<file path="src/rtl/qtpa_pkg.sv">
// Shared instruction-queue constants: instruction width and the bubble encoding.
package qtpa_pkg;

  localparam int INSTR_WIDTH = 32;
  localparam logic [INSTR_WIDTH-1:0] NOP_ENC = 32'h0000_0000;

endpackage

</file>
<file path="src/rtl/qtps_iq_mem.sv">
// Instruction storage: DEPTH x INSTR_WIDTH register array.
// Latency: write lands on the clock edge, read is combinational.
// Backpressure: none here; the owner gates the write enable.
module qtps_iq_mem
  import qtpa_pkg::*;
#(
  parameter int DEPTH = 8,
  parameter int AW    = $clog2(DEPTH)
) (
  input  logic                   clk,
  input  logic                   we,
  input  logic [AW-1:0]          waddr,
  input  logic [INSTR_WIDTH-1:0] wdata,
  input  logic [AW-1:0]          raddr,
  output logic [INSTR_WIDTH-1:0] rdata
);

  logic [INSTR_WIDTH-1:0] mem [DEPTH];

  always_ff @(posedge clk) begin
    if (we) begin
      mem[waddr] <= wdata;
    end
  end

  assign rdata = mem[raddr];

endmodule

</file>
<file path="src/rtl/qtps_iq.sv">
// Instruction queue feeding a registered instruction word to core decode.
// Latency: 2 edges from push into an empty queue to instruction, no bypass.
// Backpressure: in_ready drops only when full; stall freezes the output register.
module qtps_iq
  import qtpa_pkg::*;
#(
  parameter int                     DEPTH    = 8,
  parameter logic [INSTR_WIDTH-1:0] NOP_INSN = NOP_ENC
) (
  input  logic                     clk,
  input  logic                     rst,
  input  logic                     in_valid,
  input  logic [INSTR_WIDTH-1:0]   in_instr,
  output logic                     in_ready,
  input  logic                     stall,
  input  logic                     flush,
  output logic [INSTR_WIDTH-1:0]   instruction,
  output logic                     issue_valid,
  output logic [$clog2(DEPTH):0]   count,
  output logic [15:0]              bubble_cnt
);

  localparam int AW = $clog2(DEPTH);
  localparam int CW = AW + 1;

  logic [AW-1:0]          head;
  logic [AW-1:0]          tail;
  logic                   full;
  logic                   push;
  logic                   pop;
  logic [INSTR_WIDTH-1:0] head_dat;

  assign full     = (count == CW'(DEPTH));
  // Ready ignores stall and any same-cycle pop so it never depends on the core.
  assign in_ready = !full && !rst;
  assign push     = in_valid && in_ready && !flush;
  assign pop      = !stall && !flush && (count != '0);

  qtps_iq_mem #(
    .DEPTH (DEPTH),
    .AW    (AW)
  ) u_mem (
    .clk   (clk),
    .we    (push),
    .waddr (tail),
    .wdata (in_instr),
    .raddr (head),
    .rdata (head_dat)
  );

  always_ff @(posedge clk) begin
    if (rst) begin
      head        <= '0;
      tail        <= '0;
      count       <= '0;
      instruction <= NOP_INSN;
      issue_valid <= 1'b0;
      bubble_cnt  <= '0;
    end else if (flush) begin
      head        <= '0;
      tail        <= '0;
      count       <= '0;
      instruction <= NOP_INSN;
      issue_valid <= 1'b0;
    end else begin
      if (push) begin
        tail <= tail + AW'(1);
      end
      if (pop) begin
        head <= head + AW'(1);
      end
      case ({push, pop})
        2'b10:   count <= count + CW'(1);
        2'b01:   count <= count - CW'(1);
        default: count <= count;
      endcase
      if (!stall) begin
        if (pop) begin
          instruction <= head_dat;
          issue_valid <= 1'b1;
        end else begin
          instruction <= NOP_INSN;
          issue_valid <= 1'b0;
          if (bubble_cnt != 16'hFFFF) begin
            bubble_cnt <= bubble_cnt + 16'd1;
          end
        end
      end
    end
  end

endmodule

</file>
<file path="config.mk">
export PLATFORM = ihp-sg13g2
export DESIGN_NAME = qtps_iq
export DESIGN_NICKNAME = d
export VERILOG_FILES = /design/src/rtl/qtpa_pkg.sv /design/src/rtl/qtps_iq_mem.sv /design/src/rtl/qtps_iq.sv
export SDC_FILE = /design/constraint.sdc
export NUM_CORES = 1
export LEC_CHECK = 0
export CORE_MARGIN = 25
export CORE_UTILIZATION = 50
export CTS_BUF_LIST = sg13g2_buf_8
export DETAILED_ROUTE_END_ITERATION = 6
export DONT_BUFFER_PORTS = 1
export PLACE_DENSITY = 0.76
export SLEW_MARGIN = 20
export SYNTH_ARGS = -nofsm -noshare
export SYNTH_HDL_FRONTEND = slang
export SYNTH_SLANG_ARGS = --single-unit
</file>
<file path="constraint.sdc">
create_clock -name clk -period 2.15 [get_ports clk]
set_input_delay 0.43 -clock clk [delete_from_list [all_inputs] [get_ports clk]]
set_output_delay 0.43 -clock clk [all_outputs]
set_load 0.02 [all_outputs]
</file>
==> results_tabular.tex, run 1 <==
\begin{tabular}{lr}
\hline
Metric & Value \\
\hline
\multicolumn{2}{l}{\textbf{Job}} \\
Max\_cap viols & 0 \\
\multicolumn{2}{l}{\textbf{Worst setup path}} \\
Kind of critical path & flip-flop to flip-flop \\
Kind of cell adding the most delay to the critical path & simple AND/OR/NAND/NOR gates \\
Maximum cell stage delay along the critical path & 390 ps \\
Maximum fanout count along the critical path & 8 \\
CP Launch Type & flip-flop \\
Total buffers and inverters traversed by the critical path & 1 \\
Cell type of the slowest stage on the worst timing path & nand4\_1 \\
Endpoint of the worst-slack reg-to-reg timing path & u\_mem.mem[7][31]\$\_DFFE\_PP\_ \\
Worst reg2reg setup slack & 270 ps \\
Worst r2r src & count[1]\$\_SDFFE\_PP0P\_ \\
Required @ worst endpoint & 2320 ps \\
Critical Path AT & 2050 ps \\
Crit end category & flip-flop \\
Worst Reg2Reg Path Length in Cells & 6 \\
Crit-path cells & nor3\_1 -> a21oi\_2 -> and2\_1 -> nand4\_1 -> buf\_1 -> mux2\_1 \\
\multicolumn{2}{l}{\textbf{Timing}} \\
Slew Limit Headroom & 80.9\% \\
Setup TNS & 0 ps \\
Final worst path period share & 87.5\% \\
Number of max-fanout violations in the final report & 0 \\
Count of endpoints failing hold in the final timing report & 0 \\
Peak Freq & 0.532 GHz \\
Worst Clk Skew & 9.59 ps \\
Unrepaired setup endpoints after global routing & no \\
Count of final setup violators & 0 \\
Max-slew violations & 0 \\
Minimum clock period after layout & 1880 ps \\
Worst setup slack after layout & 269 ps \\
Transition time at the pin with the least slew margin & 479 ps \\
\multicolumn{2}{l}{\textbf{Finish}} \\
Core Util, Final & 57.3\% \\
Fill cells & 2479 \\
Nets@finish & 1361 \\
Area occupied by multi-input gates & 9250 um\^{}2 \\
Share of layout cells above drive strength 1 & 6.27\% \\
Antenna cell count & 0 \\
Area growth from synthesis to layout & 12.1\% \\
Fin area & 29000 um\^{}2 \\
Register area & 15600 um\^{}2 \\
\multicolumn{2}{l}{\textbf{Floorplan}} \\
Floorplan row count & 59 \\
Effective utilization at floorplan & 51.1\% \\
Core area & 50600 um\^{}2 \\
Y dimension of the die & 278 um \\
Floorplan die area & 77000 um\^{}2 \\
Top-level port count & 91 \\
Tapcells inserted & 0 \\
Chip width & 278 um \\
\multicolumn{2}{l}{\textbf{Min path}} \\
Beginning of the worst hold path & rst \\
Worst hold path type & primary input to flip-flop \\
Worst hold path stage count & 1 \\
End point of the worst hold path & bubble\_cnt[6]\$\_SDFFE\_PP0P\_ \\
\multicolumn{2}{l}{\textbf{Clock network}} \\
Reg clk slew, reported paths & 30 ps \\
Post-cts resize count & 0 \\
Number of buffers inserted during clock tree synthesis & 49 \\
Clk Latency, worst-skew pair & 290 ps \\
Post-CTS Hold Fix Bufs & 0 \\
Post-CTS Repair Setup Buffers & 0 \\
Clock tree from TritonCTS & built \\
Maximum root-to-sink buffer count & 3 \\
Clock tree root driver cell & buf\_8 \\
Number of clock sinks seen by CTS & 318 \\
Count of H-tree levels built during CTS & 3 \\
\multicolumn{2}{l}{\textbf{Placed design}} \\
Placer congestion estimate & 0.503 \\
Estimated wirelength of the detail-placed design & 31100 um \\
Worst-case setup slack after placement & 280 ps \\
Port buffer count & 0 \\
Post-detailed-placement cell area & 27900 um\^{}2 \\
\multicolumn{2}{l}{\textbf{Power and ir drop}} \\
Power Density & 407 nW/um\^{}2 \\
Fraction of power consumed by sequential logic & 70.7\% \\
Leakage power & 1520 nW \\
Worst ir drop on vdd & 7.23 mV \\
Switching pwr & 1.64 mW \\
Clk pwr share & 26.2\% \\
Share of total power consumed by net switching & 13.9\% \\
Tot Pwr & 11.8 mW \\
Power share of the combinational group & 3.1\% \\
Cell internal power dissipation & 10.2 mW \\
\multicolumn{2}{l}{\textbf{Yosys}} \\
Post-Synthesis Cells & 973 \\
Fraction of the yosys area taken by sequential cells & 60.2\% \\
Leading area contributor after synthesis & dfrbpq\_1 \\
Main synth FF type & dfrbpq\_1 \\
Average instance area after synthesis & 26.6 um\^{}2 \\
Most repeated cell in the gate-level netlist after synthesis & dfrbpq\_1 \\
Syn. warnings & 1 \\
Post-synthesis instance area & 25900 um\^{}2 \\
Top post-synthesis cells by area & dfrbpq\_1, mux2\_1, mux4\_1, nand2\_1, buf\_1 \\
Flops \& latches, synth & 318 \\
Unique cell type count in the Yosys netlist & 33 \\
Area share of the leading cell type in the synthesized netlist & 60.2\% \\
Most frequent cells after synthesis & dfrbpq\_1, mux2\_1, nand2\_1 \\
\multicolumn{2}{l}{\textbf{GRT}} \\
Pin count of the biggest net entering global routing & 20 \\
Global Route Usage Sum & 7.08\% \\
Vias in the first global route & 8675 \\
Total global routing overflow & 0 \\
Initial antenna violation count & 0 \\
First-pass GRT wire length & 63800 um \\
\multicolumn{2}{l}{\textbf{Routing}} \\
Detail Route Antenna Nets & 0 \\
Vias & 7764 \\
Initial DRT Pass Iterations & 4 \\
Violation count after the first detailed-routing iteration & 281 \\
DRC & 0 \\
WL per Instance & 31.2 um \\
Via-to-Cell Ratio & 5.87 \\
Wire length reported by the detailed router & 41300 um \\
\multicolumn{2}{l}{\textbf{Run status}} \\
Status & finished clean \\
\hline
\end{tabular}
## state kept, by name, summed over array words and instances, names as in the netlist, named ones only
name / cells
tail: 3
instruction: 32
count: 4
issue_valid: 1
head: 3
u_mem.mem: 256
bubble_cnt: 16
## worst max path at each step
| stage | from | to | slack [ps] | cells past startpoint |
|---|---|---|---|---|
| 5_1_grt | count[1]$_SDFFE_PP0P_ | u_mem.mem[7][31]$_DFFE_PP_ | 140 | 6 |
| 3_3_place_gp | rst | u_mem.mem[7][6]$_DFFE_PP_ | 280 | 7 |
| 4_1_cts | count[1]$_SDFFE_PP0P_ | u_mem.mem[7][31]$_DFFE_PP_ | 310 | 6 |
| 3_5_place_dp | rst | u_mem.mem[7][31]$_DFFE_PP_ | 280 | 6 |
| 2_1_floorplan | rst | u_mem.mem[0][0]$_DFFE_PP_ | 490 | 8 |
| 6_report | count[1]$_SDFFE_PP0P_ | u_mem.mem[7][31]$_DFFE_PP_ | 270 | 6 |
## cells by family after synthesis
family                    count (synthesis)  share of synthesized area (%)
xor gates and xnor gates                 16                          0.897
muxes                                   321                           27.4
DFF                                     318                           60.2
AOI/OAI and AO/OA                        49                           2.01
other                                     1                         0.0280
and+or+nand+nor                         161                           5.40
buffers and inverters                   107                           4.09
## layer usage
layer	share of wire [%]	wire, um	global-route usage (%)
Metal4	0.52	216	0.0779
Metal5	0.015	6	0
Metal2	53	21900	16.6
Metal3	46	19100	12.1
## power groups by stage
stage          clock [mW]  sequential (mW)  combinational, mW
5_1_grt              3.35             8.36              0.410
2_1_floorplan           0             8.40              0.366
4_1_cts              3.13             8.35              0.364
3_5_place_dp            0             8.43              0.361
3_3_place_gp            0             8.43              0.353
6_report             3.09             8.35              0.372
## layout make-up
type | count | area share [%]
Multi-Input combinational cell | 547 | 31.9
Clock buffer | 49 | 3.98
Inverter | 6 | 0.112
Tie cell | 318 | 7.95
Timing Repair Buffer | 84 | 2.41
Clock inverter | 1 | 0.0250
Sequential cell | 318 | 53.7
## cells in the final DEF (no fill, tap or decap), types with 5 or more instances in the layout
| master | count |
|---|---|
| dfrbpq_1 | 318 |
| tiehi | 318 |
| mux2_1 | 257 |
| nand2_1 | 74 |
| mux4_1 | 64 |
| buf_1 | 59 |
| buf_8 | 51 |
| a22oi_1 | 33 |
| nor2_1 | 26 |
| buf_2 | 20 |
| nand3_1 | 14 |
| xnor2_1 | 12 |
| nor3_1 | 10 |
| a21oi_1 | 10 |
| inv_1 | 6 |
| and3_1 | 6 |
| and2_1 | 5 |
| nand4_1 | 5 |
## per-stage QoR
step	hold slack, ps	cells
6_report	201	1323
3_5_place_dp	309	1273
2_1_floorplan	299	1290
4_1_cts	181	1323
5_1_grt	169	1323
3_3_place_gp	308	1273
(Power assumes the default switching activity.)
==> run 2, diff against run 1 <==
--- a/config.mk
+++ b/config.mk
@@ -5,7 +5,7 @@
 export SDC_FILE = /design/constraint.sdc
 export NUM_CORES = 1
 export LEC_CHECK = 0
-export CORE_MARGIN = 25
+export CORE_MARGIN = 18
 export CORE_UTILIZATION = 50
 export CTS_BUF_LIST = sg13g2_buf_8
 export DETAILED_ROUTE_END_ITERATION = 6
==> constraint.sdc (replaced) <==
create_clock -name clk -period 1.89 [get_ports clk]
set_input_delay 0.378 -clock clk [delete_from_list [all_inputs] [get_ports clk]]
set_output_delay 0.378 -clock clk [all_outputs]
set_load 0.02 [all_outputs]
==> run 2 against run 1 <==
Via count increased by 1.8%. Sequential share of layout area decreased by 0.18 points. Sequential power increased by 14%. Die area decreased by 9.8%. First-iteration DRC count increased by 14%. Routed wire length decreased by 0.24%. Combinational power increased by 12%. Global-route usage increased by 0.75 points. Non-clock buffer count increased by 6. Critical path depth increased by 1. Critical endpoint is now u_mem.mem[7][1]$_DFFE_PP_.
==> results_tabular.tex, run 2 (synthesized netlist as in run 1, its figures left out) <==
\begin{tabular}{lr}
\hline
Metric & Value \\
\hline
\multicolumn{2}{l}{\textbf{Timing}} \\
Minimum clock period after layout & 1690 ps (was 1880 ps) \\
Unrepaired setup endpoints after global routing & no (unchanged) \\
Setup TNS & 0 ps (unchanged) \\
Transition time at the pin with the least slew margin & 359 ps (was 479 ps) \\
Final worst path period share & 89.5\% (was 87.5\%) \\
Count of endpoints failing hold in the final timing report & 0 (unchanged) \\
Count of final setup violators & 0 (unchanged) \\
Worst Clk Skew & 6.70 ps (was 9.59 ps) \\
Slew Limit Headroom & 85.7\% (was 80.9\%) \\
Max-slew violations & 0 (unchanged) \\
Number of max-fanout violations in the final report & 0 (unchanged) \\
Peak Freq & 0.591 GHz (was 0.532 GHz) \\
\multicolumn{2}{l}{\textbf{Job}} \\
Max\_cap viols & 0 (unchanged) \\
\multicolumn{2}{l}{\textbf{Routing}} \\
WL per Instance & 31.0 um (was 31.2 um) \\
Detail Route Antenna Nets & 0 (unchanged) \\
Violation count after the first detailed-routing iteration & 320 (was 281) \\
Wire length reported by the detailed router & 41200 um (was 41300 um) \\
Initial DRT Pass Iterations & 4 (unchanged) \\
Vias & 7906 (was 7764) \\
Via-to-Cell Ratio & 5.95 (was 5.87) \\
DRC & 0 (unchanged) \\
\multicolumn{2}{l}{\textbf{Finish}} \\
Register area & 15600 um\^{}2 (unchanged) \\
Fin area & 29100 um\^{}2 (was 29000 um\^{}2) \\
Share of layout cells above drive strength 1 & 8.05\% (was 6.27\%) \\
Area occupied by multi-input gates & 9250 um\^{}2 (unchanged) \\
Biggest regs & u\_mem.mem (256), instruction (32), bubble\_cnt (16) (unchanged) \\
Area growth from synthesis to layout & 12.5\% (was 12.1\%) \\
Nets@finish & 1367 (was 1361) \\
Commonest cells after routing, fill and taps aside & dfrbpq\_1, tiehi, mux2\_1, nand2\_1, mux4\_1 (unchanged) \\
Flip-flop count of the largest register after layout & 256 (unchanged) \\
Antenna cell count & 0 (unchanged) \\
Register name with the most flops & u\_mem.mem (unchanged) \\
Fill cells & 2461 (was 2479) \\
\multicolumn{2}{l}{\textbf{Worst setup path}} \\
Endpoint of the worst-slack reg-to-reg timing path & u\_mem.mem[7][1]\$\_DFFE\_PP\_ (was u\_mem.mem[7][31]\$\_DFFE\_PP\_) \\
Worst r2r src & count[0]\$\_SDFFE\_PP0P\_ (was count[1]\$\_SDFFE\_PP0P\_) \\
Worst Reg2Reg Path Length in Cells & 7 (was 6) \\
CP Launch Type & flip-flop (unchanged) \\
Kind of critical path & flip-flop to flip-flop (unchanged) \\
Worst reg2reg setup slack & 200 ps (was 270 ps) \\
Maximum fanout count along the critical path & 8 (unchanged) \\
Critical Path AT & 1850 ps (was 2050 ps) \\
Crit end category & flip-flop (unchanged) \\
Required @ worst endpoint & 2050 ps (was 2320 ps) \\
\multicolumn{2}{l}{\textbf{Min path}} \\
End point of the worst hold path & bubble\_cnt[12]\$\_SDFFE\_PP0P\_ (was bubble\_cnt[6]\$\_SDFFE\_PP0P\_) \\
Worst hold path stage count & 1 (unchanged) \\
Worst hold path type & primary input to flip-flop (unchanged) \\
Beginning of the worst hold path & rst (unchanged) \\
\multicolumn{2}{l}{\textbf{GRT}} \\
Global Route Usage Sum & 7.83\% (was 7.08\%) \\
Vias in the first global route & 8701 (was 8675) \\
Total global routing overflow & 0 (unchanged) \\
Pin count of the biggest net entering global routing & 20 (unchanged) \\
Initial antenna violation count & 0 (unchanged) \\
First-pass GRT wire length & 63400 um (was 63800 um) \\
\multicolumn{2}{l}{\textbf{Power and ir drop}} \\
Leakage power & 1510 nW (was 1520 nW) \\
Power Density & 461 nW/um\^{}2 (was 407 nW/um\^{}2) \\
Tot Pwr & 13.4 mW (was 11.8 mW) \\
Worst ir drop on vdd & 6.74 mV (was 7.23 mV) \\
\multicolumn{2}{l}{\textbf{Clock network}} \\
Reg clk slew, reported paths & 30 ps (about the same) \\
Count of H-tree levels built during CTS & 3 (unchanged) \\
Number of buffers inserted during clock tree synthesis & 49 (unchanged) \\
Maximum root-to-sink buffer count & 3 (unchanged) \\
Post-CTS Repair Setup Buffers & 0 (unchanged) \\
Number of clock sinks seen by CTS & 318 (unchanged) \\
Clk Latency, worst-skew pair & 280 ps (was 290 ps) \\
Clock tree root driver cell & buf\_8 (unchanged) \\
Clock tree from TritonCTS & built (unchanged) \\
\multicolumn{2}{l}{\textbf{Floorplan}} \\
Tapcells inserted & 0 (unchanged) \\
Core area & 50600 um\^{}2 (unchanged) \\
Floorplan row count & 59 (unchanged) \\
Y dimension of the die & 264 um (was 278 um) \\
Floorplan die area & 69500 um\^{}2 (was 77000 um\^{}2) \\
Top-level port count & 91 (unchanged) \\
Effective utilization at floorplan & 51.1\% (unchanged) \\
Chip width & 264 um (was 278 um) \\
\multicolumn{2}{l}{\textbf{Run status}} \\
Status & finished clean (unchanged) \\
\multicolumn{2}{l}{\textbf{Placed design}} \\
Estimated wirelength of the detail-placed design & 30900 um (was 31100 um) \\
Placer congestion estimate & 0.509 (was 0.503) \\
Post-detailed-placement cell area & 28000 um\^{}2 (was 27900 um\^{}2) \\
Port buffer count & 0 (unchanged) \\
\hline
\end{tabular}
==> run 2: how the worst max path moves through the flow <==
stage                                               to             startpoint  slack (ps)
final                        u_mem.mem[7][1]$_DFFE_PP_  count[0]$_SDFFE_PP0P_         200
after floorplan              u_mem.mem[0][0]$_DFFE_PP_                    rst         280
after detailed placement  instruction[10]$_SDFFE_PP0N_                  stall          90
after CTS                 instruction[10]$_SDFFE_PP0N_  count[2]$_SDFFE_PP0P_         130
after global placement    instruction[10]$_SDFFE_PP0N_                  stall         120
after global routing         u_mem.mem[7][9]$_DFFE_PP_  count[0]$_SDFFE_PP0P_          60
==> run 2: cell type report <==
type                    instances  share of cell area [%]
flip-flops and latches        318                    53.5
multi-input cells             547                    31.8
tie cells                     318                    7.92
clock buffers                  49                    3.97
repair buffers                 90                    2.74
inverters                       6                   0.112
clock inverters                 1                  0.0249
==> run 2: metal layers <==
layer   global-route usage (%)  vias up  wire length [um]  part of all wire (%)
Metal1                       -     4234                 -                     -
Metal2                    18.7     3586             21500                    52
Metal3                    13.0       84             19000                    46
Metal4                   0.168        2               739                   1.8
Metal5                       0        -                 1                0.0024
==> run 2: repair_timing <==
| item | CTS | global route |
|---|---|---|
| endpoints found under the setup margin | 0 | 4 |
| resized for setup | 0 | 1 |
| hold buffers | 0 | 0 |
==> run 2: per-stage QoR <==
step           hold WS (ps)  setup WS (ps)  utilization, %  cells
6_report                148            199            57.5   1329
5_1_grt                 105           63.0            57.5   1329
4_1_cts                 121            131            57.5   1329
3_5_place_dp            309           94.2            55.2   1279
3_3_place_gp            308            121            55.2   1279
2_1_floorplan           299            282               -   1290
==> run 2: critical path: stages (launching register included) <==
cell	delay, ps
dfrbpq_1	250
nor3_1	290
a21oi_2	200
and2_1	140
nand4_1	60
buf_1	160
buf_1	250
mux2_1	210
==> run 2: report_power, final <==
group	internal (mW)	switching [mW]	total, mW
Sequential	9.41	0.0906	9.50
Combinational	0.250	0.167	0.417
Clock	1.92	1.59	3.51
==> run 3, diff against run 2 <==
==> constraint.sdc (replaced) <==
create_clock -name clk -period 1.89 [get_ports clk]
set_input_delay 0.378 -clock clk [delete_from_list [all_inputs] [get_ports clk]]
set_output_delay 0.378 -clock clk [all_outputs]
set_load 0.05 [all_outputs]
==> run 3 against run 2 <==
Clock power hardly changed. First-iteration DRC count down 21%. Critical path depth decreased by 1.
==> results_tabular.tex, run 3 (synthesized netlist as in run 1, its figures left out) <==
\begin{tabular}{lr}
\hline
Metric & Value \\
\hline
\multicolumn{2}{l}{\textbf{Timing}} \\
Slew Limit Headroom & 81.5\% (was 85.7\%) \\
Unrepaired setup endpoints after global routing & no (unchanged) \\
Final worst path period share & 86.2\% (was 89.5\%) \\
Hold Slack & 147 ps (was 148 ps) \\
Count of final setup violators & 0 (unchanged) \\
Transition time at the pin with the least slew margin & 465 ps (was 359 ps) \\
Count of endpoints failing hold in the final timing report & 0 (unchanged) \\
Minimum clock period after layout & 1630 ps (was 1690 ps) \\
Setup TNS & 0 ps (unchanged) \\
Max-slew violations & 0 (unchanged) \\
Peak Freq & 0.614 GHz (was 0.591 GHz) \\
Worst Clk Skew & 5.51 ps (was 6.70 ps) \\
Number of max-fanout violations in the final report & 0 (unchanged) \\
Worst setup slack after layout & 260 ps (was 199 ps) \\
\multicolumn{2}{l}{\textbf{Worst setup path}} \\
Maximum cell stage delay along the critical path & 370 ps (was 290 ps) \\
Crit end category & flip-flop (unchanged) \\
CP Launch Type & flip-flop (unchanged) \\
Kind of critical path & flip-flop to flip-flop (unchanged) \\
Maximum fanout count along the critical path & 8 (unchanged) \\
Worst reg2reg setup slack & 260 ps (was 200 ps) \\
Critical Path AT & 1800 ps (was 1850 ps) \\
Endpoint of the worst-slack reg-to-reg timing path & u\_mem.mem[5][6]\$\_DFFE\_PP\_ (was u\_mem.mem[7][1]\$\_DFFE\_PP\_) \\
Worst Reg2Reg Path Length in Cells & 6 (was 7) \\
Cell type of the slowest stage on the worst timing path & nand3\_1 (was nor3\_1) \\
Crit-path cells & nor3\_1 -> a21oi\_2 -> and2\_1 -> nand3\_1 -> buf\_1 -> mux2\_1 (was nor3\_1 -> a21oi\_2 -> and2\_1 -> nand4\_1 -> buf\_1 -> buf\_1 -> mux2\_1) \\
Required @ worst endpoint & 2060 ps (was 2050 ps) \\
Worst r2r src & count[0]\$\_SDFFE\_PP0P\_ (unchanged) \\
\multicolumn{2}{l}{\textbf{Power and ir drop}} \\
Share of total power consumed by net switching & 13.9\% (was 13.8\%) \\
Fraction of power consumed by sequential logic & 70.6\% (was 70.7\%) \\
Leakage power & 1510 nW (about the same) \\
Power Density & 460 nW/um\^{}2 (was 461 nW/um\^{}2) \\
Switching pwr & 1.87 mW (was 1.85 mW) \\
Power share of the combinational group & 3.2\% (was 3.1\%) \\
Worst ir drop on vdd & 8.89 mV (was 6.74 mV) \\
Cell internal power dissipation & 11.6 mW (about the same) \\
Clk pwr share & 26.2\% (was 26.1\%) \\
Tot Pwr & 13.4 mW (about the same) \\
\multicolumn{2}{l}{\textbf{Clock network}} \\
Reg clk slew, reported paths & 30 ps (about the same) \\
Number of clock sinks seen by CTS & 318 (unchanged) \\
Number of buffers inserted during clock tree synthesis & 49 (unchanged) \\
Post-CTS Repair Setup Buffers & 0 (unchanged) \\
Post-CTS Hold Fix Bufs & 0 (unchanged) \\
Count of H-tree levels built during CTS & 3 (unchanged) \\
Clk Latency, worst-skew pair & 280 ps (about the same) \\
Clock tree from TritonCTS & built (unchanged) \\
Clock tree root driver cell & buf\_8 (unchanged) \\
Maximum root-to-sink buffer count & 3 (unchanged) \\
Post-cts resize count & 0 (unchanged) \\
\multicolumn{2}{l}{\textbf{Floorplan}} \\
Floorplan die area & 69500 um\^{}2 (unchanged) \\
Core area & 50600 um\^{}2 (unchanged) \\
Tapcells inserted & 0 (unchanged) \\
Effective utilization at floorplan & 51.1\% (unchanged) \\
Top-level port count & 91 (unchanged) \\
Floorplan row count & 59 (unchanged) \\
Y dimension of the die & 264 um (unchanged) \\
Chip width & 264 um (unchanged) \\
\multicolumn{2}{l}{\textbf{Finish}} \\
Biggest regs & u\_mem.mem (256), instruction (32), bubble\_cnt (16) (unchanged) \\
Commonest cells after routing, fill and taps aside & dfrbpq\_1, tiehi, mux2\_1, nand2\_1, mux4\_1 (unchanged) \\
Antenna cell count & 0 (unchanged) \\
Share of layout cells above drive strength 1 & 6.96\% (was 8.05\%) \\
Flip-flop count of the largest register after layout & 256 (unchanged) \\
Register name with the most flops & u\_mem.mem (unchanged) \\
Final Instance Count excl. Fillers & 1336 (was 1329) \\
Area growth from synthesis to layout & 12.9\% (was 12.5\%) \\
Nets@finish & 1374 (was 1367) \\
Fill cells & 2454 (was 2461) \\
\multicolumn{2}{l}{\textbf{Job}} \\
Max\_cap viols & 0 (unchanged) \\
\multicolumn{2}{l}{\textbf{Routing}} \\
WL per Instance & 30.7 um (was 31.0 um) \\
Vias & 7861 (was 7906) \\
Via-to-Cell Ratio & 5.88 (was 5.95) \\
Wire length reported by the detailed router & 41000 um (was 41200 um) \\
DRC & 0 (unchanged) \\
Violation count after the first detailed-routing iteration & 252 (was 320) \\
Detail Route Antenna Nets & 0 (unchanged) \\
Initial DRT Pass Iterations & 5 (was 4) \\
\multicolumn{2}{l}{\textbf{Placed design}} \\
Port buffer count & 0 (unchanged) \\
Placed Cells & 1286 (was 1279) \\
Worst-case setup slack after placement & 113 ps (was 94.2 ps) \\
Estimated wirelength of the detail-placed design & 30500 um (was 30900 um) \\
Placer congestion estimate & 0.513 (was 0.509) \\
\multicolumn{2}{l}{\textbf{GRT}} \\
Total global routing overflow & 0 (unchanged) \\
Vias in the first global route & 8721 (was 8701) \\
Initial antenna violation count & 0 (unchanged) \\
Global Route Usage Sum & 7.77\% (was 7.83\%) \\
Pin count of the biggest net entering global routing & 20 (unchanged) \\
First-pass GRT wire length & 63200 um (was 63400 um) \\
\multicolumn{2}{l}{\textbf{Min path}} \\
Worst hold path type & primary input to flip-flop (unchanged) \\
Beginning of the worst hold path & rst (unchanged) \\
Worst hold path stage count & 1 (unchanged) \\
End point of the worst hold path & bubble\_cnt[6]\$\_SDFFE\_PP0P\_ (was bubble\_cnt[12]\$\_SDFFE\_PP0P\_) \\
\multicolumn{2}{l}{\textbf{Run status}} \\
Status & finished clean (unchanged) \\
\hline
\end{tabular}
-- run 3: cell types whose count changed in the layout (fill, tap and decap cells not counted) --
cell,change
buf_4,+2
buf_8,+4
buf_1,+21
buf_2,-20
-- run 3: metal layers --
layer | share of wire (%) | routed length (um) | up-vias | track usage (%)
Metal3 | 45 | 18600 | 49 | 13.0
Metal5 | 0 | 0 | - | 0
Metal1 | - | - | 4244 | -
Metal2 | 54 | 22200 | 3568 | 18.6
Metal4 | 0.51 | 208 | 0 | 0.0249
-- run 3: final cells by class --
class / count / area (um^2) / area share, %
Clock buffer: 49 / 1160 / 3.95
Clock inverter: 1 / 7.26 / 0.0248
Inverter: 6 / 32.7 / 0.112
Multi-Input combinational cell: 547 / 9250 / 31.7
Sequential cell: 318 / 15600 / 53.3
Tie cell: 318 / 2310 / 7.90
Timing Repair Buffer: 97 / 893 / 3.05
-- run 3: worst max-delay path by stage --
stage	depth (start not counted)	slack (ps)	end	start
6_report	6	260	u_mem.mem[5][6]$_DFFE_PP_	count[0]$_SDFFE_PP0P_
5_1_grt	6	120	u_mem.mem[5][25]$_DFFE_PP_	count[0]$_SDFFE_PP0P_
4_1_cts	6	240	u_mem.mem[5][30]$_DFFE_PP_	count[0]$_SDFFE_PP0P_
3_5_place_dp	6	110	u_mem.mem[5][25]$_DFFE_PP_	rst
3_3_place_gp	6	150	u_mem.mem[5][6]$_DFFE_PP_	rst
2_1_floorplan	8	280	u_mem.mem[0][0]$_DFFE_PP_	rst
-- run 3: critical path, delay by kind of cell (launching register included) --
family,cells,cell delay (ps)
compound gates,1,160
buf+inv,1,260
simple gates,3,650
flops,1,270
mux,1,170
-- run 3: per-stage QoR --
step,area [um^2],util [%]
after floorplan,28200,-
after global placement,28100,55.4
after detailed placement,28100,55.4
after CTS,29200,57.7
after global routing,29200,57.7
final,29200,57.7
-- run 3: power by group through the flow --
stage | Clock [mW] | Sequential, mW | Combinational [mW]
after detailed placement | 0 | 9.59 | 0.416
after global routing | 3.81 | 9.51 | 0.471
after global placement | 0 | 9.59 | 0.408
after CTS | 3.58 | 9.50 | 0.420
final | 3.52 | 9.50 | 0.429
after floorplan | 0 | 9.56 | 0.418
